### src/rtl/sccb_camera_configurator_pkg.sv
// Shared types and constants for the SCCB camera bring-up controller.
package cam_cfg_pkg;

  typedef enum logic [3:0] {
    PWR_DN     = 4'd0,
    RST_ASSERT = 4'd1,
    BOOT       = 4'd2,
    FETCH      = 4'd3,
    DECODE     = 4'd4,
    ISSUE      = 4'd5,
    WAIT_ACK   = 4'd6,
    DELAY      = 4'd7,
    DONE       = 4'd8,
    ERROR      = 4'd9
  } cfg_state_t;

  // Table entry that terminates the walk.
  localparam logic [15:0] END_MARKER = 16'hFFFF;
  // High byte that turns an entry into a millisecond delay.
  localparam logic [7:0]  DELAY_TAG  = 8'hF0;

  // Larger of two integers; used to size shared counters.
  function automatic int max2(input int a, input int b);
    return (a > b) ? a : b;
  endfunction

endpackage

### src/rtl/sccb_camera_configurator_if.sv
// Handshake between the configurator and the SCCB byte engine.
interface sccb_camera_configurator_if;
  logic       sccb_start;
  logic [7:0] sccb_id;
  logic [7:0] sccb_reg;
  logic [7:0] sccb_val;
  logic       sccb_busy;
  logic       sccb_done;
  logic       sccb_nack;

  modport master (
    output sccb_start, sccb_id, sccb_reg, sccb_val,
    input  sccb_busy, sccb_done, sccb_nack
  );

  modport slave (
    input  sccb_start, sccb_id, sccb_reg, sccb_val,
    output sccb_busy, sccb_done, sccb_nack
  );
endinterface

### src/rtl/sccb_camera_configurator_xclk.sv
// Free-running camera master clock divider; only rst stops it.
module cam_xclk_gen #(
  parameter int XCLK_DIV = 2
) (
  input  logic clk,
  input  logic rst,
  output logic xclk
);
  localparam int HALF = XCLK_DIV / 2;
  localparam int W    = (HALF > 1) ? $clog2(HALF) : 1;

  logic [W-1:0] cnt_q, cnt_d;
  logic         xclk_q, xclk_d;

  // Toggle xclk every HALF clk edges.
  always_comb begin
    cnt_d  = cnt_q;
    xclk_d = xclk_q;
    if (cnt_q == W'(HALF - 1)) begin
      cnt_d  = '0;
      xclk_d = ~xclk_q;
    end else begin
      cnt_d  = cnt_q + W'(1);
    end
  end

  // Divider state registers.
  always_ff @(posedge clk) begin
    if (rst) begin
      cnt_q  <= '0;
      xclk_q <= 1'b0;
    end else begin
      cnt_q  <= cnt_d;
      xclk_q <= xclk_d;
    end
  end

  assign xclk = xclk_q;
endmodule

### src/rtl/sccb_camera_configurator.sv
// Camera bring-up: power sequencing, then one SCCB write per ROM table entry,
// with delay/end markers, NACK retries and a restart path that skips power-up.
module sccb_camera_configurator
  import cam_cfg_pkg::*;
#(
  parameter logic [7:0] CAMERA_ID     = 8'h42,
  parameter int         NUM_REGS      = 256,
  parameter int         XCLK_DIV      = 2,
  parameter int         PWDN_CYCLES   = 1000,
  parameter int         RESET_CYCLES  = 1000,
  parameter int         BOOT_CYCLES   = 100000,
  parameter int         CYCLES_PER_MS = 100000,
  parameter int         MAX_RETRY     = 3,
  localparam int        ADDR_W        = $clog2(NUM_REGS + 1)
) (
  input  logic                 clk,
  input  logic                 rst,
  input  logic                 restart,
  output logic [ADDR_W-1:0]    rom_addr,
  input  logic [15:0]          rom_data,
  sccb_camera_configurator_if.master sccb,
  output logic                 xclk,
  output logic                 pwdn,
  output logic                 cam_reset_n,
  output logic                 config_finished,
  output logic                 config_error,
  output logic [ADDR_W-1:0]    error_addr
);
  // One counter serves the power phases and the per-ms tick; ms count is separate,
  // so a 255 ms delay needs only CYCLES_PER_MS range here.
  localparam int CNT_MAX = max2(max2(PWDN_CYCLES, RESET_CYCLES), max2(BOOT_CYCLES, CYCLES_PER_MS));
  localparam int CNT_W   = $clog2(CNT_MAX + 1);
  localparam int RETRY_W = (MAX_RETRY > 0) ? $clog2(MAX_RETRY + 1) : 1;

  cfg_state_t          state_q, state_d;
  logic [CNT_W-1:0]    cnt_q, cnt_d;
  logic [7:0]          ms_q, ms_d;
  logic [RETRY_W-1:0]  retry_q, retry_d;
  logic [ADDR_W-1:0]   rom_addr_q, rom_addr_d;
  logic [ADDR_W-1:0]   error_addr_q, error_addr_d;
  logic [7:0]          reg_q, reg_d, val_q, val_d;
  logic                start_q, start_d;
  logic                pwdn_q, pwdn_d;
  logic                cam_reset_n_q, cam_reset_n_d;
  logic                finished_q, finished_d;
  logic                error_q, error_d;

  cam_xclk_gen #(.XCLK_DIV(XCLK_DIV)) u_xclk (
    .clk  (clk),
    .rst  (rst),
    .xclk (xclk)
  );

  // Next-state logic for the sequencer, table walk and retry bookkeeping.
  always_comb begin
    state_d       = state_q;
    cnt_d         = cnt_q;
    ms_d          = ms_q;
    retry_d       = retry_q;
    rom_addr_d    = rom_addr_q;
    error_addr_d  = error_addr_q;
    reg_d         = reg_q;
    val_d         = val_q;
    start_d       = 1'b0;
    pwdn_d        = pwdn_q;
    cam_reset_n_d = cam_reset_n_q;
    case (state_q)
      PWR_DN: begin
        if (cnt_q == CNT_W'(PWDN_CYCLES - 1)) begin
          cnt_d   = '0;
          pwdn_d  = 1'b0;
          state_d = RST_ASSERT;
        end else begin
          cnt_d = cnt_q + CNT_W'(1);
        end
      end
      RST_ASSERT: begin
        if (cnt_q == CNT_W'(RESET_CYCLES - 1)) begin
          cnt_d         = '0;
          cam_reset_n_d = 1'b1;
          state_d       = BOOT;
        end else begin
          cnt_d = cnt_q + CNT_W'(1);
        end
      end
      BOOT: begin
        if (cnt_q == CNT_W'(BOOT_CYCLES - 1)) begin
          cnt_d   = '0;
          state_d = FETCH;
        end else begin
          cnt_d = cnt_q + CNT_W'(1);
        end
      end
      FETCH: begin
        // ROM registers rom_addr this cycle; data is usable in DECODE.
        state_d = DECODE;
      end
      DECODE: begin
        if ((rom_addr_q == ADDR_W'(NUM_REGS)) || (rom_data == END_MARKER)) begin
          state_d = DONE;
        end else if (rom_data[15:8] == DELAY_TAG) begin
          ms_d    = rom_data[7:0];
          cnt_d   = '0;
          state_d = DELAY;
        end else begin
          reg_d   = rom_data[15:8];
          val_d   = rom_data[7:0];
          state_d = ISSUE;
        end
      end
      DELAY: begin
        // A zero-length delay still spends this one cycle here.
        if ((ms_q == 8'd0) ||
            ((ms_q == 8'd1) && (cnt_q == CNT_W'(CYCLES_PER_MS - 1)))) begin
          cnt_d      = '0;
          rom_addr_d = rom_addr_q + ADDR_W'(1);
          state_d    = FETCH;
        end else if (cnt_q == CNT_W'(CYCLES_PER_MS - 1)) begin
          cnt_d = '0;
          ms_d  = ms_q - 8'd1;
        end else begin
          cnt_d = cnt_q + CNT_W'(1);
        end
      end
      ISSUE: begin
        if (!sccb.sccb_busy) begin
          start_d = 1'b1;
          state_d = WAIT_ACK;
        end else begin
          state_d = ISSUE;
        end
      end
      WAIT_ACK: begin
        if (sccb.sccb_done) begin
          if (!sccb.sccb_nack) begin
            retry_d    = '0;
            rom_addr_d = rom_addr_q + ADDR_W'(1);
            state_d    = FETCH;
          end else if (retry_q != RETRY_W'(MAX_RETRY)) begin
            retry_d = retry_q + RETRY_W'(1);
            state_d = ISSUE;
          end else begin
            error_addr_d = rom_addr_q;
            state_d      = ERROR;
          end
        end else begin
          state_d = WAIT_ACK;
        end
      end
      DONE, ERROR: begin
        if (restart) begin
          rom_addr_d   = '0;
          retry_d      = '0;
          error_addr_d = '0;
          state_d      = FETCH;
        end else begin
          state_d = state_q;
        end
      end
      default: begin
        state_d = PWR_DN;
      end
    endcase
    finished_d = (state_d == DONE);
    error_d    = (state_d == ERROR);
  end

  // State and output registers; rst returns everything to power-down.
  always_ff @(posedge clk) begin
    if (rst) begin
      state_q       <= PWR_DN;
      cnt_q         <= '0;
      ms_q          <= 8'd0;
      retry_q       <= '0;
      rom_addr_q    <= '0;
      error_addr_q  <= '0;
      reg_q         <= 8'd0;
      val_q         <= 8'd0;
      start_q       <= 1'b0;
      pwdn_q        <= 1'b1;
      cam_reset_n_q <= 1'b0;
      finished_q    <= 1'b0;
      error_q       <= 1'b0;
    end else begin
      state_q       <= state_d;
      cnt_q         <= cnt_d;
      ms_q          <= ms_d;
      retry_q       <= retry_d;
      rom_addr_q    <= rom_addr_d;
      error_addr_q  <= error_addr_d;
      reg_q         <= reg_d;
      val_q         <= val_d;
      start_q       <= start_d;
      pwdn_q        <= pwdn_d;
      cam_reset_n_q <= cam_reset_n_d;
      finished_q    <= finished_d;
      error_q       <= error_d;
    end
  end

  assign rom_addr        = rom_addr_q;
  assign error_addr      = error_addr_q;
  assign pwdn            = pwdn_q;
  assign cam_reset_n     = cam_reset_n_q;
  assign config_finished = finished_q;
  assign config_error    = error_q;
  assign sccb.sccb_start = start_q;
  assign sccb.sccb_id    = CAMERA_ID;
  assign sccb.sccb_reg   = reg_q;
  assign sccb.sccb_val   = val_q;
endmodule

### src/flat_wrapper.sv
// flat-port wrapper written by rule: the top's interface ports become plain ports
module sccb_camera_configurator_flat import cam_cfg_pkg::*;
#(
  parameter logic [7:0] CAMERA_ID     = 8'h42,
  parameter int         NUM_REGS      = 256,
  parameter int         XCLK_DIV      = 2,
  parameter int         PWDN_CYCLES   = 1000,
  parameter int         RESET_CYCLES  = 1000,
  parameter int         BOOT_CYCLES   = 100000,
  parameter int         CYCLES_PER_MS = 100000,
  parameter int         MAX_RETRY     = 3,
  localparam int        ADDR_W        = $clog2(NUM_REGS + 1)
)
  (clk, rst, restart, rom_addr, rom_data, xclk, pwdn, cam_reset_n, config_finished, config_error, error_addr, sccb_sccb_start, sccb_sccb_id, sccb_sccb_reg, sccb_sccb_val, sccb_sccb_busy, sccb_sccb_done, sccb_sccb_nack);
  sccb_camera_configurator_if sccb_i ();
  input  logic clk;
  input  logic rst;
  input  logic restart;
  output logic [ADDR_W-1:0] rom_addr;
  input  logic [15:0] rom_data;
  output logic xclk;
  output logic pwdn;
  output logic cam_reset_n;
  output logic config_finished;
  output logic config_error;
  output logic [ADDR_W-1:0] error_addr;
  output wire logic [$bits(sccb_i.sccb_start)-1:0] sccb_sccb_start;
  output wire logic [$bits(sccb_i.sccb_id)-1:0] sccb_sccb_id;
  output wire logic [$bits(sccb_i.sccb_reg)-1:0] sccb_sccb_reg;
  output wire logic [$bits(sccb_i.sccb_val)-1:0] sccb_sccb_val;
  input wire logic [$bits(sccb_i.sccb_busy)-1:0] sccb_sccb_busy;
  input wire logic [$bits(sccb_i.sccb_done)-1:0] sccb_sccb_done;
  input wire logic [$bits(sccb_i.sccb_nack)-1:0] sccb_sccb_nack;
  assign sccb_sccb_start = sccb_i.sccb_start;
  assign sccb_sccb_id = sccb_i.sccb_id;
  assign sccb_sccb_reg = sccb_i.sccb_reg;
  assign sccb_sccb_val = sccb_i.sccb_val;
  assign sccb_i.sccb_busy = sccb_sccb_busy;
  assign sccb_i.sccb_done = sccb_sccb_done;
  assign sccb_i.sccb_nack = sccb_sccb_nack;
  sccb_camera_configurator #(.CAMERA_ID(CAMERA_ID), .NUM_REGS(NUM_REGS), .XCLK_DIV(XCLK_DIV), .PWDN_CYCLES(PWDN_CYCLES), .RESET_CYCLES(RESET_CYCLES), .BOOT_CYCLES(BOOT_CYCLES), .CYCLES_PER_MS(CYCLES_PER_MS), .MAX_RETRY(MAX_RETRY)) u_core (.clk(clk), .rst(rst), .restart(restart), .rom_addr(rom_addr), .rom_data(rom_data), .sccb(sccb_i), .xclk(xclk), .pwdn(pwdn), .cam_reset_n(cam_reset_n), .config_finished(config_finished), .config_error(config_error), .error_addr(error_addr));
endmodule
### config.mk
export PLATFORM = ihp-sg13g2
export DESIGN_NAME = sccb_camera_configurator_flat
export DESIGN_NICKNAME = d
export VERILOG_FILES = /design/src/rtl/sccb_camera_configurator_pkg.sv /design/src/rtl/sccb_camera_configurator_if.sv /design/src/rtl/sccb_camera_configurator_xclk.sv /design/src/rtl/sccb_camera_configurator.sv /design/src/flat_wrapper.sv
export SDC_FILE = /design/constraint.sdc
export NUM_CORES = 1
export LEC_CHECK = 0
export BUFFER_PORTS_ARGS = -buffer_cell sg13g2_buf_4
export CORE_ASPECT_RATIO = 1.25
export CORE_MARGIN = 22
export CORE_UTILIZATION = 35
export CTS_BUF_LIST = sg13g2_buf_8
export DETAILED_ROUTE_END_ITERATION = 16
export PLACE_DENSITY = 0.51
export REMOVE_ABC_BUFFERS = 1
export SYNTH_ARGS = -nofsm -noshare
export SYNTH_HDL_FRONTEND = slang
export SYNTH_SLANG_ARGS = --single-unit
### constraint.sdc
create_clock -name clk -period 4.1 [get_ports clk]
set_clock_uncertainty 0.2 [all_clocks]
set_input_delay 0.82 -clock clk [delete_from_list [all_inputs] [get_ports clk]]
set_output_delay 0.82 -clock clk [all_outputs]
set_load 0.02 [all_outputs]
==> results of run 1 <==
==> power groups by stage <==
stage	combinational, mW	sequential [mW]	clock, mW
final	0.0450	0.956	0.507
after CTS	0.0443	0.955	0.521
after global placement	0.0440	0.964	0
after global routing	0.0512	0.955	0.548
after floorplan	0.0185	0.964	0
after detailed placement	0.0441	0.964	0
==> worst paths after layout <==
kind | startpoint | to
worst max-delay path | rom_data[15] | u_core.cnt_q[11]
worst max register to register | u_core.ms_q[4] | u_core.rom_addr[5]
worst min register to register | u_core.error_addr[2] | u_core.error_addr[2]
worst min-delay path | u_core.error_addr[2] | u_core.error_addr[2]
==> layer usage <==
layer   vias up  global-route usage, %  share of wire [%]
Metal1     2051                      -                  -
Metal2     1741                   15.8                 58
Metal3       37                   9.11                 41
Metal4        0                 0.0723                1.2
Metal5        -                      0                  0
==> worst max-delay path, stage by stage <==
cell and delay [ns]:
buf_4 0.07, nand4_1 0.25, nor4_2 0.36, nor3_2 0.19, o21ai_1 0.25, buf_1 0.23
or3_2 0.15, a21oi_2 0.05
==> through the flow <==
| stage | std cells | power, mW |
|---|---|---|
| floorplan | 551 | 0.983 |
| global placement | 637 | 1.01 |
| detailed placement | 637 | 1.01 |
| CTS | 662 | 1.52 |
| global route | 662 | 1.55 |
| finish | 662 | 1.51 |
==> Yosys cell counts (all sizes together) <==
cell type  number  area share (%)
dfrbpq         72              46
a21oi          70             8.5
nand2          66             6.3
o21ai          54             6.4
buf            42             4.8
nor2           37             3.5
nand3          21             2.5
inv            20             1.4
nand4          16             2.3
or3            13             2.2
nor4           12             2.1
and2           11             1.3
nor3           11             1.6
or2            10             1.2
nand2b          8             1.1
nor2b           8            0.95
and4            6             1.1
mux2            5             1.2
xor2            5            0.95
a221oi          4            0.76
and3            4            0.66
nand3b          4            0.66
or4             4            0.76
a21o            3            0.50
a22oi           3            0.42
xnor2           3            0.57
tiehi           1           0.095
tielo           1           0.095
==> cells by family (layout without fill, tap and decap cells) <==
| kind of cell | Yosys count | in the layout |
|---|---|---|
| buf+inv | 62 | 131 |
| compound gates | 134 | 134 |
| other cells | 2 | 81 |
| mux | 5 | 5 |
| xor+xnor | 8 | 8 |
| simple gates | 231 | 231 |
| flops | 72 | 72 |
==> area by class of cell <==
cell class              count  area, um2  area share (%)
clock buffers              17        401            4.28
clock inverters             8       43.5           0.464
inverters                  20        109            1.16
multi-input cells         378       3640            38.8
flip-flops and latches     72       3530            37.6
tie cells                  81        588            6.27
repair buffers             86       1070            11.4
==> out/metrics.csv, run 1 <==
metric,value,unit
status,finished with violations,
failed_checks,max-fanout violations,
cts_buffers,17,
largest_reg_flops,17,
required,3.99,ns
cts_max_level,4,
setup_ws,1.62,ns
hold_depth,2,
nets,678,
grt_pass1_vias,3953,
core-area,21500,um2
cts_root_buffer,buf_8,
grt_max_degree,17,
ys_ff_latch,72,
drt_pass1_iterations,4,
ioPinCount,70,
post-route-period-util,60.5,%
worstPathMaxFanout,8,
yosysWarnings,1,
grt_pass1_wl,25.5,mm
reg2reg_depth,7,
ys_types,38,
fmax,0.403,GHz
setup_viol,0,
place_area,8930,um2
largest-register,u_core.cnt_q,
powerDensity,161,nW/um2
dpl.hpwl,13.0,mm
p_sw_share,15.2,%
reg2reg_slack,2.20,ns
worstSetupStartpointType,input port,
synth_seq_area_share,46.0,%
internal_power,1.28,mW
finalInstanceArea,9380,um2
fin_util,43.7,%
min_path_type,reg -> reg,
postCtsSetupBuffers,0,
slew_violations,0,
start_util,35.7,%
holdWs,0.0927,ns
arrival,2.37,ns
cts.clk_slew.worst_paths,0.03,ns
avgSynthCellArea,14.9,um2
dp_slack,1.33,ns
worstSkewPairLatency,0.23,ns
endpoint_kind,flip-flop,
track_usage,6.07,%
cts_tree,built,
p_sw,230,uW
clock_sinks,72,
die_width,176,um
wl_metal2,9.34,mm
synth_cells,514,
drc,0,
tns,0,ns
synth.mux.area_fraction,1.18,%
layout_common_cells,"tiehi, dfrbpq_1, a21oi_1",
routedWlPerCell,24.5,um
pwr-share-comb,3.0,%
final.min_clock_period,2.48,ns
dr_wl_metal3,6.68,mm
mostFrequentLayoutCell,tiehi,
cts-hold-fix-buffers,0,
numPortBuffers,61,
first_iter_violations,185,
die_h,209,um
power_leakage,783,nW
seqPwrFrac,63.4,%
final_layout_size_suffix_gt1_share,13.9,%
cts_buffer_depth,2,
synth_simple_gate_area_share,28.2,%
antenna_found_initial,0,
synth_comb_area_leader,simple AND/OR/NAND/NOR gates,
netlist_area,7660,um2
placementRows,43,
antenna_left,0,
fillers,1387,
cts_resized,0,
synth_xor_area_share,1.52,%
hold_viol,0,
worstSetupPathType,in -> reg,
metal4_length,202,um
viasPerCell,5.78,
gp_congestion,0.519,
p_clk_share,33.6,%
max_cap_violations,0,
grt_overflow,0,
vias,3829,
tightest_slew,0.497,ns
slew_headroom,80.2,%
antenna_cells,0,
die_area,36900,um2
peakVddDrop,3.99,mV
drv_fanout,1,
syn2layout_area_growth,22.4,%
wl,16.2,mm
rsz0062_at_grt,false,
synth_compound_area_share,16.6,%
tapCellCount,0,
Note: power is estimated with default switching activity, not from simulation.
==> run 2, diff against run 1 <==
--- a/config.mk
+++ b/config.mk
@@ -11,7 +11,7 @@
 export CORE_UTILIZATION = 35
 export CTS_BUF_LIST = sg13g2_buf_8
 export DETAILED_ROUTE_END_ITERATION = 16
-export PLACE_DENSITY = 0.51
+export PLACE_DENSITY = 0.53
 export REMOVE_ABC_BUFFERS = 1
 export SYNTH_ARGS = -nofsm -noshare
 export SYNTH_HDL_FRONTEND = slang
==> constraint.sdc (replaced) <==
create_clock -name clk -period 2.28 [get_ports clk]
set_clock_uncertainty 0.2 [all_clocks]
set_input_delay 0.456 -clock clk [delete_from_list [all_inputs] [get_ports clk]]
set_output_delay 0.456 -clock clk [all_outputs]
set_load 0.02 [all_outputs]
==> out/metrics.csv, run 2 (same netlist as run 1, synthesis figures left out) <==
metric,value,unit
die_area,36900,um2
finalInstanceArea,9420,um2
final_layout_size_suffix_gt1_share,13.8,%
viasPerCell,5.71,
gp_congestion,0.506,
layout_common_cells,"tiehi, dfrbpq_1, a21oi_1",
reg2reg_depth,7,
hold_depth,2,
track_usage,5.87,%
final.min_clock_period,1.90,ns
failed_checks,max-fanout violations,
antenna_left,0,
cts_buffers,17,
cts_buffer_depth,2,
drt_pass1_iterations,4,
post-route-period-util,83.5,%
mostFrequentLayoutCell,tiehi,
peakVddDrop,5.64,mV
power_leakage,791,nW
worstSkewPairLatency,0.23,ns
worstPathMaxFanout,8,
rsz0062_at_grt,false,
powerDensity,288,nW/um2
worstSetupPathType,reg -> reg,
wl,16.1,mm
numPortBuffers,61,
vias,3812,
max_cap_violations,0,
clock_sinks,72,
r2r_end,u_core.rom_addr[6],
cts_max_level,4,
cts_tree,built,
dpl.hpwl,12.9,mm
holdPathEnd,u_core.error_addr[6],
min_path_type,reg -> reg,
die_h,209,um
die_width,176,um
required,2.18,ns
largest-register,u_core.cnt_q,
antenna_found_initial,0,
arrival,1.80,ns
worstReg2RegStart,u_core.ms_q[4],
slew_violations,0,
largest_reg_flops,17,
grt_max_degree,17,
core-area,21500,um2
cts_root_buffer,buf_8,
grt_pass1_vias,3900,
routedWlPerCell,24.1,um
slew_headroom,81.8,%
worstSetupStartpointType,flip-flop,
drv_fanout,1,
nets,684,
hold_viol,0,
worstHoldStart,u_core.error_addr[6],
reg2reg_slack,0.38,ns
status,finished with violations,
grt_overflow,0,
antenna_cells,0,
cts-hold-fix-buffers,0,
cts_resized,0,
place_area,8970,um2
ioPinCount,70,
grt_pass1_wl,24.9,mm
syn2layout_area_growth,23.0,%
tns,0,ns
postCtsSetupBuffers,0,
fillers,1342,
first_iter_violations,158,
drc,0,
placementRows,43,
cts.clk_slew.worst_paths,0.03,ns
endpoint_kind,flip-flop,
start_util,35.7,%
tapCellCount,0,
setup_viol,0,
tightest_slew,0.456,ns
power,2.71,mW
fmax,0.525,GHz
run 2: cell count changes in the layout (fill, tap and decap cells not counted), sizes merged:
cell  delta
buf      +6
run 2: power by group:
group | switching (mW) | internal [mW] | total (mW)
registers | 0.00396 | 1.71 | 1.72
clock network | 0.363 | 0.552 | 0.916
logic | 0.0504 | 0.0293 | 0.0798
run 2: area by class of cell:
type,instances,area (um2),area share [%]
flip-flops and latches,72,3530,37.4
repair buffers,92,1110,11.8
clock inverters,8,43.5,0.462
clock buffers,17,401,4.26
inverters,20,109,1.16
tie cells,81,588,6.24
multi-input cells,378,3640,38.6
run 2: critical path: stages, from the launching register on:
cell and delay (ns):
dfrbpq_1 0.22, nor4_1 0.33, nand3_1 0.29, nor3_2 0.19
o21ai_1 0.15, buf_1 0.17, or3_1 0.16, a21oi_1 0.08
run 2: through the flow:
stage          hold slack (ns)  utilization (%)  setup WS, ns  cells
2_1_floorplan           0.0706                -         0.289    551
3_3_place_gp            0.0828             41.8         0.200    643
3_5_place_dp            0.0904             41.8         0.205    643
4_1_cts                 0.0985             43.9         0.367    668
5_1_grt                  0.111             43.9         0.186    668
6_report                0.0955             43.9         0.376    668
run 2: worst max path at each step:
| stage | startpoint | to | slack (ns) | depth (start not counted) |
|---|---|---|---|---|
| detailed placement | rom_data[15] | u_core.config_finished | 0.20 | 8 |
| floorplan | rom_data[15] | u_core.cnt_q[11] | 0.29 | 6 |
| global placement | rom_data[15] | u_core.ms_q[2] | 0.20 | 9 |
| global route | u_core.ms_q[4] | u_core.rom_addr[4] | 0.19 | 7 |
| CTS | u_core.ms_q[4] | u_core.rom_addr[6] | 0.37 | 7 |
| finish | u_core.ms_q[4] | u_core.rom_addr[6] | 0.38 | 7 |
run 2: per-layer routing:
layer	up-vias	GRT usage (%)	routed length, um
Metal1	2067	-	-
Metal2	1710	15.4	9310
Metal3	33	8.81	6680
Metal5	-	0	2
Metal4	2	0	113
==> run 3, diff against run 2 <==
--- a/config.mk
+++ b/config.mk
@@ -11,7 +11,7 @@
 export CORE_UTILIZATION = 35
 export CTS_BUF_LIST = sg13g2_buf_8
 export DETAILED_ROUTE_END_ITERATION = 16
-export PLACE_DENSITY = 0.53
+export PLACE_DENSITY = 0.51
 export REMOVE_ABC_BUFFERS = 1
 export SYNTH_ARGS = -nofsm -noshare
 export SYNTH_HDL_FRONTEND = slang
==> constraint.sdc (replaced) <==
create_clock -name clk -period 1.9 [get_ports clk]
set_clock_uncertainty 0.2 [all_clocks]
set_input_delay 0.38 -clock clk [delete_from_list [all_inputs] [get_ports clk]]
set_output_delay 0.38 -clock clk [all_outputs]
set_load 0.02 [all_outputs]
==> out/metrics.csv, run 3 (same netlist as run 1, synthesis figures left out) <==
metric,value,unit
status,finished with violations,
failed_checks,max-fanout violations,
worstSkewPairLatency,0.23,ns
clock_sinks,72,
worstPathMaxFanout,8,
syn2layout_area_growth,26.1,%
dp.cells,667,
mostFrequentLayoutCell,tiehi,
tightest_slew,0.261,ns
cts_max_level,4,
tns,0,ns
cts_tree,built,
antenna_cells,0,
dpl.hpwl,13.4,mm
cts.clk_slew.worst_paths,0.03,ns
wl,16.6,mm
nets,708,
required,1.80,ns
final_layout_size_suffix_gt1_share,15.2,%
die_width,176,um
core-area,21500,um2
dr_wl_metal3,6.68,mm
fin_cells,692,
largest_reg_flops,17,
antenna_found_initial,0,
slew_headroom,89.6,%
setup_viol,0,
cts_root_buffer,buf_8,
fillers,1354,
layout_common_cells,"tiehi, dfrbpq_1, a21oi_1",
multi_input_area,3650,um2
ioPinCount,70,
die_area,36900,um2
drc,0,
grt_overflow,0,
track_usage,6.22,%
post-route-period-util,92.0,%
tapCellCount,0,
worstSetupPathType,reg -> reg,
power_leakage,775,nW
grt_pass1_wl,26.2,mm
hold_viol,0,
cts_buffer_depth,2,
peakVddDrop,2.83,mV
grt_max_degree,17,
worstSetupStartpointType,flip-flop,
vias,3947,
slew_violations,0,
antenna_left,0,
drv_fanout,1,
die_h,209,um
arrival,1.65,ns
first_iter_violations,196,
numPortBuffers,61,
seqCellArea,3530,um2
routedWlPerCell,24.0,um
drt_pass1_iterations,4,
start_util,35.7,%
rsz0062_at_grt,false,
powerDensity,338,nW/um2
largest-register,u_core.cnt_q,
cts-hold-fix-buffers,0,
gp_congestion,0.518,
max_cap_violations,0,
fin_util,45.0,%
grt_pass1_vias,4076,
placementRows,43,
fmax,0.572,GHz
holdWs,0.0908,ns
final.min_clock_period,1.75,ns
cts_buffers,17,
viasPerCell,5.70,
metal4_length,277,um
endpoint_kind,flip-flop,
top_layer_used,Metal4,
wl_metal2,9.65,mm
min_path_type,reg -> reg,
run 3: final timing paths:
kind / from / end / slack, ns / cells after the start
max: u_core.cnt_q[10] / u_core.rom_addr[5] / 0.15 / 7
min reg2reg: u_core.cam_reset_n / u_core.cam_reset_n / 0.09 / 2
max reg2reg: u_core.cnt_q[10] / u_core.rom_addr[5] / 0.15 / 7
min: u_core.cam_reset_n / u_core.cam_reset_n / 0.09 / 2
run 3: metrics by stage:
stage	area [um2]	setup WS, ns	total power [mW]
after detailed placement	9200	-0.0668	2.18
final	9660	0.152	3.26
after floorplan	7860	-0.0154	2.12
after global placement	9200	-0.0489	2.18
after global routing	9660	0.0182	3.37
after CTS	9650	0.113	3.29
run 3: power by group:
part           internal, mW  switching (mW)
logic                0.0376          0.0619
registers              2.06         0.00445
clock network         0.663           0.436
total                  2.76           0.502
run 3: critical path: stages, from the launching register on:
cell and delay (ns):
dfrbpq_1 0.25, and4_1 0.20, nand4_1 0.26, nor3_2 0.20, o21ai_1 0.15, buf_2 0.15, or3_1 0.14, a21oi_1 0.08
run 3: layout make-up:
class / count / area share [%]
multi-input cells: 378 / 37.8
flip-flops and latches: 72 / 36.5
repair buffers: 116 / 13.9
tie cells: 81 / 6.09
clock buffers: 17 / 4.15
inverters: 20 / 1.13
clock inverters: 8 / 0.451
run 3: timing repair:
| action | in CTS | in global routing |
|---|---|---|
| setup endpoints to repair | 0 | 1 |
| gates resized for setup | 0 | 1 |
| setup buffers | 0 | 0 |
run 3: routing by layer:
metal   vias to the layer above  global-route usage (%)
Metal5                        -                       0
Metal4                        0                       0
Metal3                       52                    8.85
Metal2                     1781                    16.9
Metal1                     2114                       -
